File: config.mk
export PLATFORM = ihp-sg13g2
export DESIGN_NAME = instr_fetch_unit
export DESIGN_NICKNAME = d
export VERILOG_FILES = /design/src/rtl/instr_fetch_unit.sv
export SDC_FILE = /design/constraint.sdc
export NUM_CORES = 1
export LEC_CHECK = 0
export ABC_AREA = 1
export BUFFER_PORTS_ARGS = -buffer_cell sg13g2_buf_2
export CORE_MARGIN = 18
export CORE_UTILIZATION = 53
export DETAILED_ROUTE_END_ITERATION = 10
export GPL_ROUTABILITY_DRIVEN = 0
export PLACE_DENSITY = 0.85
export SLEW_MARGIN = 20
export SYNTH_ARGS = -nofsm -noshare
export SYNTH_HDL_FRONTEND = slang
export SYNTH_SLANG_ARGS = --single-unit
File: constraint.sdc
create_clock -name clk -period 3.95 [get_ports clk]
set_clock_uncertainty 0.2 [all_clocks]
set_input_delay 0.9875 -clock clk [delete_from_list [all_inputs] [get_ports clk]]
set_output_delay 0.9875 -clock clk [all_outputs]
set_load 0.005 [all_outputs]
File: src/rtl/instr_fetch_unit.sv
// Fetch stage: owns the PC, reads instruction memory over req/ack, holds the word in the IR
// until downstream accepts it, then computes the fall-through or jump/branch next PC.
module instr_fetch_unit #(
    parameter logic [31:0] PC_RESET = 32'h0000_0000
) (
    input  logic        clk,
    input  logic        rst_n,
    output logic        imem_req,
    output logic [31:0] imem_addr,
    input  logic        imem_ack,
    input  logic [31:0] imem_rdata,
    output logic        ir_valid,
    input  logic        ir_ready,
    output logic [31:0] ir,
    output logic [5:0]  opcode,
    output logic [25:0] imm26,
    output logic [31:0] ir_pc,
    input  logic [31:0] ext_imm,
    input  logic        take_jump
);

    typedef enum logic [0:0] {
        ST_FETCH = 1'b0,
        ST_HOLD  = 1'b1
    } state_e;

    localparam logic [31:0] PC_INIT = PC_RESET & 32'hFFFF_FFFC;

    state_e      state_q, state_d;
    logic        req_q, req_d;
    logic        valid_q, valid_d;
    logic [31:0] pc_q, pc_d;
    logic [31:0] ir_q, ir_d;
    logic [31:0] ir_pc_q, ir_pc_d;

    logic        fetch_done_s;
    logic        accept_s;
    logic [31:0] seq_pc_s;
    logic [31:0] br_off_s;

    // Handshake qualifiers; an ack only counts while a request is actually on the bus.
    always_comb begin
        fetch_done_s = (state_q == ST_FETCH) && req_q && imem_ack;
        accept_s     = (state_q == ST_HOLD) && valid_q && ir_ready;
        seq_pc_s     = ir_pc_q + 32'd4;
        br_off_s     = ext_imm << 2;
    end

    // Next-state, next-PC and IR capture logic.
    always_comb begin
        state_d = state_q;
        req_d   = req_q;
        valid_d = valid_q;
        pc_d    = pc_q;
        ir_d    = ir_q;
        ir_pc_d = ir_pc_q;
        case (state_q)
            ST_FETCH: begin
                if (fetch_done_s) begin
                    ir_d    = imem_rdata;
                    ir_pc_d = pc_q;
                    req_d   = 1'b0;
                    valid_d = 1'b1;
                    state_d = ST_HOLD;
                end else begin
                    // Covers the first cycle after reset, where req is still low.
                    req_d   = 1'b1;
                    valid_d = 1'b0;
                end
            end
            ST_HOLD: begin
                if (accept_s) begin
                    pc_d    = take_jump ? (seq_pc_s + br_off_s) : seq_pc_s;
                    req_d   = 1'b1;
                    valid_d = 1'b0;
                    state_d = ST_FETCH;
                end else begin
                    req_d   = 1'b0;
                    valid_d = 1'b1;
                end
            end
            default: begin
                state_d = ST_FETCH;
                req_d   = 1'b0;
                valid_d = 1'b0;
            end
        endcase
    end

    // State, PC and IR registers with asynchronous reset.
    always_ff @(posedge clk or negedge rst_n) begin
        if (!rst_n) begin
            state_q <= ST_FETCH;
            req_q   <= 1'b0;
            valid_q <= 1'b0;
            pc_q    <= PC_INIT;
            ir_q    <= 32'h0000_0000;
            ir_pc_q <= 32'h0000_0000;
        end else begin
            state_q <= state_d;
            req_q   <= req_d;
            valid_q <= valid_d;
            pc_q    <= pc_d;
            ir_q    <= ir_d;
            ir_pc_q <= ir_pc_d;
        end
    end

    always_comb begin
        imem_req  = req_q;
        imem_addr = pc_q;
        ir_valid  = valid_q;
        ir        = ir_q;
        opcode    = ir_q[31:26];
        imm26     = ir_q[25:0];
        ir_pc     = ir_pc_q;
    end

endmodule

---- Yosys cells after proc, flatten, opt, wreduce, memory -nomap -nowiden ----
Index checks and enable logic that the tools add are counted.
cells by class
  multiplexer cells ....................... 7
  bitwise gates (word level) .............. 1
  reduce and logical (&&, ||, !) cells .... 5
  add/sub/neg operators ................... 2
operators with widths
  kind                                            count
  adder 32 x 3 -> 32 bit (second input constant)  1
  adder 32 bit                                    1
  two-way mux 32 bit                              1
  two-way mux 1 bit                               4
  case mux 1 bit (2 select lines)                 2
  AND reduction 2 bit                             2
  logical AND 1 bit                               3
  NOT 1 bit                                       1
word-level totals
  input bits .............................. 69
  register bits after elaboration ......... 98
  word-level logic and storage cells ...... 20
  output and inout bits ................... 130

---- Depth between registers and ports, before layout ----
Gate-level depths: netlist (run 1).
  word-level depth ........................ 5
  gate-level depth with buffers ........... 40
  mapped depth without buffers ............ 39

---- Least setup slack after synthesis (run 1) ----
OpenSTA, ideal clock, no wires.
  kind .................................... input port to flip-flop
  from .................................... input port ext_imm[0]
  to ...................................... register pc_q[29] (netlist: imem_addr[29])
  data required time ...................... 3,631 ps
  path slack .............................. 538 ps
  setup time .............................. 119 ps
  arrival time ............................ 3,092 ps
  stages on the path ...................... 33
  buffers on the path ..................... 0
  cells stage by stage .................... nor2b_1 > a21oi_1 > inv_1 > nand2_1 > nand2_1 > nand2_1 > nand2_1 > and2_1 > inv_1 > o21ai_1 > nand2_1 > o21ai_1 > nand2_1 > o21ai_1 > nand3_1 > nand2_1 > nand3_1 > nand2_1 > nand3b_1 > nand2_1 > nand2_1 > nand2_1 > nand2b_1 > nand2_1 > nand3_1 > nand2_1 > nand2_1 > nand2_1 > nand3_1 > nand3_1 > nand3_1 > nand2_1 > nand2_1
on the way
  word-level cells in the longest chain between the ends .. 2
ends and longest elaborated chain
  element               line  RTL
  start, declared       18    input logic [31:0] ext_imm,
  adder 32 bit          73    pc_d = take_jump ? (seq_pc_s + br_off_s) : seq_pc_s;
  two-way mux 32 bit    73
  end signal, assigned  103   pc_q <= pc_d;
  end, declared         32    logic [31:0] pc_q, pc_d;
No other way between the ends.
A chain may end at the register's enable or synchronous reset.

---- Final worst setup path (run 1) ----
Ends and elaborated chain as after synthesis.

==> summary.md, run 1 <==
| Metric | Value |
|---|---|
| Slowest-stage cell, CP | nor2b_1 |
| Deepest clock path buffer count | 2 |
| Share of post-route cells with drive strength above 1 | 0.250 |
| Largest stage delay, worst path | 0.14 ns |
| Drt first pass iters | 4 |
| IR drop worst, VDD | 6.68 mV |
| Effective utilization at floorplan | 0.550 |
| Final period utilization | 0.908 |
| Family with the most delay on the worst path | simple AND/OR/NAND/NOR gates |
| WHS Endpoint | imem_addr[0] |
| Inserted Diodes | 0 |
| Crit path DAT | 3.56 ns |
| Total number of vias | 5167 |
| Initial antenna violation count | 0 |
| Post-synthesis sequential area ratio | 0.458 |
| Die X | 177 microns |
| Min-delay src | imem_addr[0] |
| Area Overhead vs Synth | 24.2% |
| Port Buffers | 196 |
| Post-synthesis net count | 812 |
| Hold Path Depth | 2 |
| Fin Hold WS | 0.105 ns |
| Vias in the first global route | 5174 |
| Tapcell Cnt | 0 |
| Post-synthesis cell area | 0.0105 sq mm |
| RSZ-0062 raised after global routing | no |
| TritonCTS clock tree | built |
| R2r endpoint | imem_addr[31] |
| F_max | 0.279 GHz |
| FP Rows | 36 |
| Final Setup Violations | 0 |
| Total track usage | 0.0981 |
| CP Buf/Inv Count | 3 |
| Metal4 Routed Length | 581 microns |
| Critical path launch point type | input pin |
| IO Count | 199 |
| DR vias/cell | 5.37 |
| Clock slew at reported path FFs | 0.03 ns |
| Failing checks | fanout limit |
| DRC viols | 0 |
| Post-route ant nets | 0 |
| Seq cells post-synth | 98 |
| WL Metal3 | 10100 microns |
| Latest clock arrival within the worst-skew pair | 0.29 ns |
| Max-fanout violation count | 1 |
| Yosys warns | 1 |
| Post-Synthesis Cells | 743 |
| First-pass GRT wire length | 35200 microns |
| Aggregate global routing overflow | 0 |
| Setup Total Neg Slack | 0 ns |
| Clock Tree Root | buf_8 |
| Least-Margin Pin Slew | 0.354 ns |
| Metal2 wire length | 12400 microns |
| Max-Cap Viols | 0 |
| R2r setup slk | 0.42 ns |
| Crit. End Element | flip-flop |
| DIE AREA | 0.0312 sq mm |
| Synth cell types | 25 |
| Layout Nets | 1020 |
| Relative slew slack | 0.859 |
| Drt wl/cell | 23.9 microns |
| Status | finished, violations left |
| Cell mode on critical path | nand2_1 |
| CTS Hold Bufs | 0 |
| DP HPWL | 18500 microns |
| Core area | 0.0191 sq mm |
| Maximum fanout along the worst path | 3 |
| DP Worst Slack | 0.0441 ns |
| Clock Sink Count | 98 |
| Die height | 177 microns |
| Final setup margin | 0.364 ns |
| Syn avg cell area | 14.1 sq um |
| Routed WL | 23000 microns |
| Max-slew violations | 0 |
| Reg-to-reg startpoint | ir_pc[3] |
| PwrDens | 372 mW/mm^2 |
| Hold Fails Final Rpt | 0 |
| DRT iter0 DRCs | 264 |
| Most frequent cells in the layout | buf_2 (196), inv_1 (122), nand2_1 (120) |
| Leading cell type in the layout, fill and taps excluded | buf_2 |
| Largest net degree at the start of global routing | 17 |
| WS Path Type | in2reg |
| H-tree levels | 4 |
| Worst r2r path cells | 35 |
| FILL cells | 892 |
| Cts bufs inserted | 17 |
| WP data required | 3.92 ns |
| Minimum clock period | 3.59 ns |
| P_leak | 478 nW |
| Hold Path Class | reg2reg |
metrics by stage:
| stage | cell area, sq um | utilization | total power [mW] | instances |
|---|---|---|---|---|
| 2_1_floorplan | 10500 | - | 3.22 | 743 |
| 3_3_place_gp | 12200 | 0.639 | 3.85 | 930 |
| 3_5_place_dp | 12200 | 0.639 | 3.92 | 930 |
| 6_report | 13000 | 0.683 | 4.85 | 963 |
| 4_1_cts | 13000 | 0.682 | 4.88 | 961 |
| 5_1_grt | 13000 | 0.683 | 5.14 | 963 |
tightest hold or removal path, delay by kind of cell, from the launching register on:
| family | cells | cell delay [ns] |
|---|---|---|
| compound gates | 1 | 0.04 |
| flops | 1 | 0.19 |
| simple gates | 1 | 0.05 |
state kept, by name (all words and copies together) (netlist names):
signal	flops
imem_addr	32
imem_req	1
ir	32
ir_pc	32
ir_valid	1
report_power, final:
part | total (mW) | switching (mW) | internal, mW
combinational | 1.71 | 0.884 | 0.822
sequential | 2.22 | 0.235 | 1.99
clock | 0.920 | 0.303 | 0.616
worst max-delay path by stage:
stage	start	cells past startpoint	to
floorplan	ext_imm[0]	33	imem_addr[29]
global placement	ext_imm[0]	34	imem_addr[29]
detailed placement	ext_imm[0]	35	imem_addr[29]
CTS	ir_pc[2]	35	imem_addr[31]
global route	ir_pc[3]	35	imem_addr[31]
finish	ext_imm[0]	35	imem_addr[29]
synthesized netlist by cell type:
cell,n,area [sq um]
buf_8,1,23.6
nand3_1,20,181
o21ai_1,91,826
a22oi_1,2,21.7
inv_1,108,588
a21oi_1,42,381
nor2b_2,4,50.8
nor2_2,7,76.2
and2_1,1,9.07
xor2_1,19,276
nor2_1,63,457
dfrbpq_1,98,4800
nor3_2,2,32.7
xnor2_1,31,450
nand2b_1,14,127
inv_2,2,14.5
nand2_1,120,871
mux2_1,33,599
nand4_1,1,10.9
nand3b_1,1,12.7
buf_1,54,392
nor2b_1,16,145
nand2_2,11,120
a21oi_2,1,14.5
buf_2,1,9.07
kinds of logic (layout without fill, tap and decap cells):
group	after synthesis	after routing	synth area share
muxes	33	33	0.0571
xor gates and xnor gates	50	50	0.0692
buffers and inverters	166	386	0.0979
AOI/OAI and AO/OA	136	136	0.118
and+or+nand+nor	260	260	0.200
DFF	98	98	0.458
timing repair:
action,4_1_cts,5_1_grt
setup endpoints to repair,0,2
setup buffers,0,2
resized for setup,0,1
metal layers:
layer   part of all wire  up-vias  GRT usage
Metal4             0.025        0    0.00247
Metal5                 0        -          0
Metal3              0.44      107      0.150
Metal2              0.54     2245      0.252
Metal1                 -     2815          -
cell type report:
type,instances,area (sq um),share of cell area
flip-flops and latches,98,4800,0.369
multi-input cells,479,4660,0.358
repair buffers,245,2130,0.164
clock buffers,17,749,0.0575
inverters,110,602,0.0462
clock inverters,14,76.2,0.00585
No activity file was read; power rests on OpenSTA's default activity.
==> run 2: changes to the inputs <==
--- a/config.mk
+++ b/config.mk
@@ -8,10 +8,10 @@
 export ABC_AREA = 1
 export BUFFER_PORTS_ARGS = -buffer_cell sg13g2_buf_2
 export CORE_MARGIN = 18
-export CORE_UTILIZATION = 53
+export CORE_UTILIZATION = 45
 export DETAILED_ROUTE_END_ITERATION = 10
 export GPL_ROUTABILITY_DRIVEN = 0
-export PLACE_DENSITY = 0.85
+export PLACE_DENSITY = 0.77
 export SLEW_MARGIN = 20
 export SYNTH_ARGS = -nofsm -noshare
 export SYNTH_HDL_FRONTEND = slang
==> constraint.sdc (replaced) <==
create_clock -name clk -period 3 [get_ports clk]
set_clock_uncertainty 0.2 [all_clocks]
set_input_delay 0.75 -clock clk [delete_from_list [all_inputs] [get_ports clk]]
set_output_delay 0.75 -clock clk [all_outputs]
set_load 0.005 [all_outputs]
==> run 2 against run 1 <==
The run ends with fanout limit, setup timing unresolved. Sequential cell count is the same. Critical path depth unchanged. Count of clock-buffer cells in the layout stayed put. Die area is 14% higher. Sequential power up 30%. Via count up 12%. Sequential share of layout area is 3.8 points lower.
==> summary.md, run 2 (synthesis gave the netlist of run 1 again) <==
| Metric | Value |
|---|---|
| Critical path origin | ir_pc[4] |
| Inserted Diodes | 0 (unchanged) |
| FP Rows | 40 (+11%) |
| DR vias/cell | 5.09 (-5.2%) |
| F_max | 0.311 GHz |
| DIE AREA | 0.0356 sq mm (+14%) |
| Metal4 Routed Length | 703 microns (+21%) |
| Clock slew at reported path FFs | 0.03 ns (about the same) |
| Post-Place Cells | 1051 (+13%) |
| Deepest clock path buffer count | 2 (unchanged) |
| TritonCTS clock tree | built |
| RSZ-0062 raised after global routing | yes |
| Maximum fanout along the worst path | 3 (unchanged) |
| Port Buffers | 196 (unchanged) |
| Vias in the first global route | 5684 (+9.9%) |
| Leading cell type in the layout, fill and taps excluded | buf_1 |
| Clock Tree Root | buf_8 |
| Worst r2r path cells | 35 (unchanged) |
| Max-slew violations | 0 (unchanged) |
| Hold Path Depth | 2 (unchanged) |
| Drt first pass iters | 4 (unchanged) |
| Metal2 wire length | 12700 microns (+2.4%) |
| Drt wl/cell | 21.4 microns (-10%) |
| Die X | 189 microns (+6.8%) |
| Final period utilization | 1.07 |
| DRC viols | 0 (unchanged) |
| Hold Path Class | reg2reg |
| Crit. End Element | flip-flop |
| First-pass GRT wire length | 36700 microns (+4.4%) |
| Overall power | 6.80 mW (+40%) |
| Die height | 189 microns (+6.8%) |
| DRT iter0 DRCs | 286 (+8.3%) |
| Most frequent cells in the layout | buf_1 (209), buf_2 (207), inv_1 (113) |
| Status | finished, violations left |
| Initial antenna violation count | 0 (unchanged) |
| Max-Cap Viols | 0 (unchanged) |
| Failing checks | fanout limit, setup timing |
| Share of post-route cells with drive strength above 1 | 0.279 (+0.0290) |
| Final Setup Violations | 7 (+7) |
| WL Metal3 | 10900 microns (+8.5%) |
| Largest net degree at the start of global routing | 17 (unchanged) |
| WP data required | 2.98 ns (-0.94 ns) |
| H-tree levels | 4 (unchanged) |
| Routed WL | 24300 microns (+5.5%) |
| Layout Nets | 1192 (+17%) |
| Max-fanout violation count | 1 (unchanged) |
| Aggregate global routing overflow | 0 (unchanged) |
| Slowest-stage cell, CP | xor2_1 |
| Final setup margin | -0.219 ns (-0.582 ns) |
| Cell mode on critical path | nand2_2 |
| IR drop worst, VDD | 5.36 mV (-20%) |
| Cts bufs inserted | 17 (unchanged) |
| Critical path launch point type | flip-flop |
| Core area | 0.0230 sq mm (+21%) |
| Effective utilization at floorplan | 0.456 (-0.0940) |
| DP HPWL | 18900 microns (+1.8%) |
| Least-Margin Pin Slew | 0.298 ns (-0.0558 ns) |
| Crit path DAT | 3.20 ns (-0.36 ns) |
| IO Count | 199 (unchanged) |
| P_leak | 628 nW (+31%) |
| Crit path capture | imem_addr[31] |
| Latest clock arrival within the worst-skew pair | 0.30 ns (about the same) |
| Non-Filler Instances | 1135 (+18%) |
| R2r setup slk | -0.22 ns (-0.64 ns) |
| Hold Fails Final Rpt | 0 (unchanged) |
| Clock Sink Count | 98 (unchanged) |
| R2r endpoint | imem_addr[31] |
| Relative slew slack | 0.881 (+0.0222) |
| PwrDens | 468 mW/mm^2 (+26%) |
| Fin Hold WS | 0.101 ns (-0.00370 ns) |
| Post-route ant nets | 0 (unchanged) |
| Minimum clock period | 3.22 ns |
| Largest stage delay, worst path | 0.24 ns (+0.10 ns) |
| Reg-to-reg startpoint | ir_pc[4] |
| Tapcell Cnt | 0 (unchanged) |
| WS Path Type | reg2reg |
| Total number of vias | 5776 (+12%) |
| DP Worst Slack | -0.459 ns (-0.503 ns) |
| Total track usage | 0.0880 (-0.0101) |
| Area Overhead vs Synth | 38.6% |
[run 2: per-stage QoR]
stage          setup TNS [ns]  utilization  cell area [sq um]
5_1_grt                 -3.23        0.632              14500
4_1_cts                 -1.18        0.620              14300
3_5_place_dp            -2.17        0.569              13100
3_3_place_gp            -1.73        0.569              13100
2_1_floorplan          -0.397            -              10500
6_report               -0.819        0.632              14500
[run 2: worst min-delay path by stage]
stage	from	endpoint	slack [ns]
CTS	imem_addr[0]	imem_addr[0]	0.10
detailed placement	imem_addr[1]	imem_addr[1]	0.09
global placement	imem_addr[1]	imem_addr[1]	0.09
floorplan	ir_pc[10]	ir_pc[10]	0.09
finish	ir_pc[26]	ir_pc[26]	0.10
global route	imem_addr[1]	imem_addr[1]	0.12
[run 2: what timing repair did]
action                     CTS  global route
setup buffers               42            20
pin swaps                   17            31
hold buffers                 0             0
gates resized for setup     19            52
setup endpoints to repair    5            13
[run 2: cell type report]
class,count,area [sq um]
clock inverters,14,76.2
multi-input cells,479,4870
repair buffers,417,3420
inverters,110,619
clock buffers,17,749
flip-flops and latches,98,4800
fillers,1213,8470
[run 2: routing by layer]
layer,vias up,part of all wire,GRT usage
Metal5,-,0,0
Metal4,0,0.029,0
Metal3,119,0.45,0.142
Metal2,2507,0.52,0.219
Metal1,3150,-,-
[run 2: where the power goes]
part | switching (mW) | internal [mW]
clock | 0.407 | 0.812
sequential | 0.274 | 2.62
combinational | 1.34 | 1.35
[run 2: worst max-delay path: cells and delay by family, from the launching register on]
kind / cells / cell delay (ns)
AOI/OAI and AO/OA: 1 / 0.07
xor gates and xnor gates: 1 / 0.24
buffers and inverters: 4 / 0.19
DFF: 1 / 0.18
and+or+nand+nor: 29 / 2.22
==> run 3: changes to the inputs <==
--- a/config.mk
+++ b/config.mk
@@ -12,7 +12,7 @@
 export DETAILED_ROUTE_END_ITERATION = 10
 export GPL_ROUTABILITY_DRIVEN = 0
 export PLACE_DENSITY = 0.77
-export SLEW_MARGIN = 20
+export SLEW_MARGIN = 15
 export SYNTH_ARGS = -nofsm -noshare
 export SYNTH_HDL_FRONTEND = slang
 export SYNTH_SLANG_ARGS = --single-unit
==> constraint.sdc (replaced) <==
create_clock -name clk -period 3 [get_ports clk]
set_clock_uncertainty 0.2 [all_clocks]
set_input_delay 0.75 -clock clk [delete_from_list [all_inputs] [get_ports clk]]
set_output_delay 0.75 -clock clk [all_outputs]
set_load 0.01 [all_outputs]
==> run 3 against run 2 <==
The run still ends with fanout limit, setup timing unresolved. Maximum frequency is 0.18% lower. Cell count up 3.0%. Count of clock-buffer cells in the layout unchanged. Sequential share of layout area shrank 0.56 points. Critical endpoint unchanged. Non-clock buffer count increased by 34. Utilization rose by 1.1 points. Combinational power up 12%. Hold slack improved by 0.0044 ns. Via count is 2.7% higher. Routed wire length grew 2.9%.
==> summary.md, run 3 (synthesis gave the netlist of run 1 again) <==
| Metric | Value |
|---|---|
| Layout Nets | 1226 (+2.9%) |
| WP data required | 2.98 ns (about the same) |
| Crit. End Element | flip-flop |
| Storage cell area | 0.00480 sq mm (unchanged) |
| Total track usage | 0.0924 (+0.00440) |
| DIE AREA | 0.0356 sq mm (unchanged) |
| Status | finished, violations left |
| Clock slew at reported path FFs | 0.03 ns (about the same) |
| WS Path Type | reg2reg |
| Routed WL | 25000 microns (+2.9%) |
| Placed instance area | 0.0131 sq mm (+0.46%) |
| Failing checks | fanout limit, setup timing |
| Deepest clock path buffer count | 2 (unchanged) |
| Share of post-route cells with drive strength above 1 | 0.268 (-0.0115) |
| Cell mode on critical path | nand2_2 |
| Final setup margin | -0.224 ns (-0.00571 ns) |
| Clock Tree Root | buf_8 |
| RSZ-0062 raised after global routing | yes |
| Hold Fails Final Rpt | 0 (unchanged) |
| Max-Cap Viols | 0 (unchanged) |
| Die height | 189 microns (unchanged) |
| Relative slew slack | 0.876 (-0.00515) |
| Port Buffers | 196 (unchanged) |
| Largest stage delay, worst path | 0.19 ns (-0.05 ns) |
| Vias in the first global route | 5918 (+4.1%) |
| Hold Path Class | reg2reg |
| Critical path launch point type | flip-flop |
| FP Rows | 40 (unchanged) |
| Core area | 0.0230 sq mm (unchanged) |
| Inserted Diodes | 0 (unchanged) |
| Drt first pass iters | 4 (unchanged) |
| Area Overhead vs Synth | 40.9% |
| F_max | 0.310 GHz (-0.18%) |
| Final period utilization | 1.07 (+0.00190) |
| Clock Sink Count | 98 (unchanged) |
| P_leak | 614 nW (-2.2%) |
| Aggregate global routing overflow | 0 (unchanged) |
| Total number of vias | 5933 (+2.7%) |
| Slowest-stage cell, CP | dfrbpq_2 |
| Area occupied by multi-input gates | 0.00485 sq mm (-0.34%) |
| Most frequent cells in the layout | buf_1 (244), buf_2 (204), inv_1 (113) |
| CTS Hold Bufs | 0 (unchanged) |
| H-tree levels | 4 (unchanged) |
| Leading cell type in the layout, fill and taps excluded | buf_1 |
| Crit path DAT | 3.21 ns (about the same) |
| First-pass GRT wire length | 38500 microns (+4.9%) |
| R2r setup slk | -0.22 ns (about the same) |
| Post-route ant nets | 0 (unchanged) |
| Drt wl/cell | 21.4 microns (about the same) |
| FILL cells | 1195 (-1.5%) |
| Initial antenna violation count | 0 (unchanged) |
| DRT iter0 DRCs | 307 (+7.3%) |
| PwrDens | 482 mW/mm^2 (+3.0%) |
| Largest net degree at the start of global routing | 17 (unchanged) |
| Latest clock arrival within the worst-skew pair | 0.30 ns (about the same) |
| Setup Total Neg Slack | -1.52 ns (-0.705 ns) |
| DRC viols | 0 (unchanged) |
| Max-fanout violation count | 1 (unchanged) |
| Die X | 189 microns (unchanged) |
| Max-slew violations | 0 (unchanged) |
| Maximum fanout along the worst path | 3 (unchanged) |
| DR vias/cell | 5.08 (-0.27%) |
| Cts bufs inserted | 17 (unchanged) |
| Effective utilization at floorplan | 0.456 (unchanged) |
| Tapcell Cnt | 0 (unchanged) |
| Final Instance Area | 0.0148 sq mm (+1.7%) |
| TritonCTS clock tree | built |
| IR drop worst, VDD | 7.73 mV (+44%) |
| Final Setup Violations | 9 (+2) |
| Minimum clock period | 3.22 ns (+0.00571 ns) |
| IO Count | 199 (unchanged) |
| Least-Margin Pin Slew | 0.311 ns (+0.0129 ns) |
| DP HPWL | 19000 microns (+0.77%) |
[run 3: cell types whose count changed in the layout (fill, tap and decap cells not counted)]
cell | previous run | this run
nor2_2 | 26 | 22
a21oi_1 | 38 | 41
buf_4 | 0 | 1
buf_1 | 209 | 244
buf_2 | 207 | 204
buf_8 | 2 | 3
a21oi_2 | 5 | 2
nand2_1 | 91 | 87
nor2_1 | 44 | 48
nand2_2 | 40 | 44
[run 3: worst max-delay path, delay by kind of cell (launching register included)]
kind | cells | cell delay (ns)
AND/OR/NAND/NOR | 32 | 2.27
buffers and inverters | 6 | 0.40
XOR/XNOR | 1 | 0.08
flip-flops | 1 | 0.19
[run 3: final cells by class]
| class | count | share of cell area |
|---|---|---|
| Clock buffer | 17 | 0.0507 |
| Clock inverter | 14 | 0.00516 |
| Inverter | 110 | 0.0419 |
| Multi-Input combinational cell | 479 | 0.328 |
| Sequential cell | 98 | 0.325 |
| Timing Repair Buffer | 451 | 0.249 |
[run 3: routing by layer]
metal	wire, microns	global-route usage
Metal2	12800	0.230
Metal3	11400	0.147
Metal5	0	0
Metal4	868	0.00175
[run 3: final timing paths]
kind                               start       endpoint  depth (start not counted)
worst max-delay path            ir_pc[2]  imem_addr[31]                         39
worst min-delay path            ir_pc[1]   imem_addr[1]                          2
worst max register to register  ir_pc[2]  imem_addr[31]                         39
worst min register to register  ir_pc[1]   imem_addr[1]                          2
max in group asynchronous          rst_n      ir_pc[28]                          4
min in group asynchronous          rst_n   imem_addr[8]                          2
[run 3: what timing repair did]
item / CTS / global route
endpoints found under the hold margin: 0 / 0
gates resized for setup: 22 / 50
pin swaps: 16 / 26
setup buffers: 62 / 27
endpoints found under the setup margin: 5 / 14
[run 3: stage by stage]
step	setup WS [ns]	hold slack, ns	total power [mW]	utilization	cells
finish	-0.224	0.106	7.13	0.643	1169
global route	-0.556	0.107	7.56	0.643	1169
CTS	-0.153	0.0976	7.01	0.630	1152
detailed placement	-0.402	0.0941	5.56	0.571	1060
global placement	-0.344	0.0905	5.48	0.571	1060
floorplan	-0.142	0.104	4.39	-	743
[run 3: where the power goes]
group	internal (mW)	switching [mW]
clock network	0.812	0.413
logic	1.45	1.56
registers	2.62	0.276
total	4.88	2.25
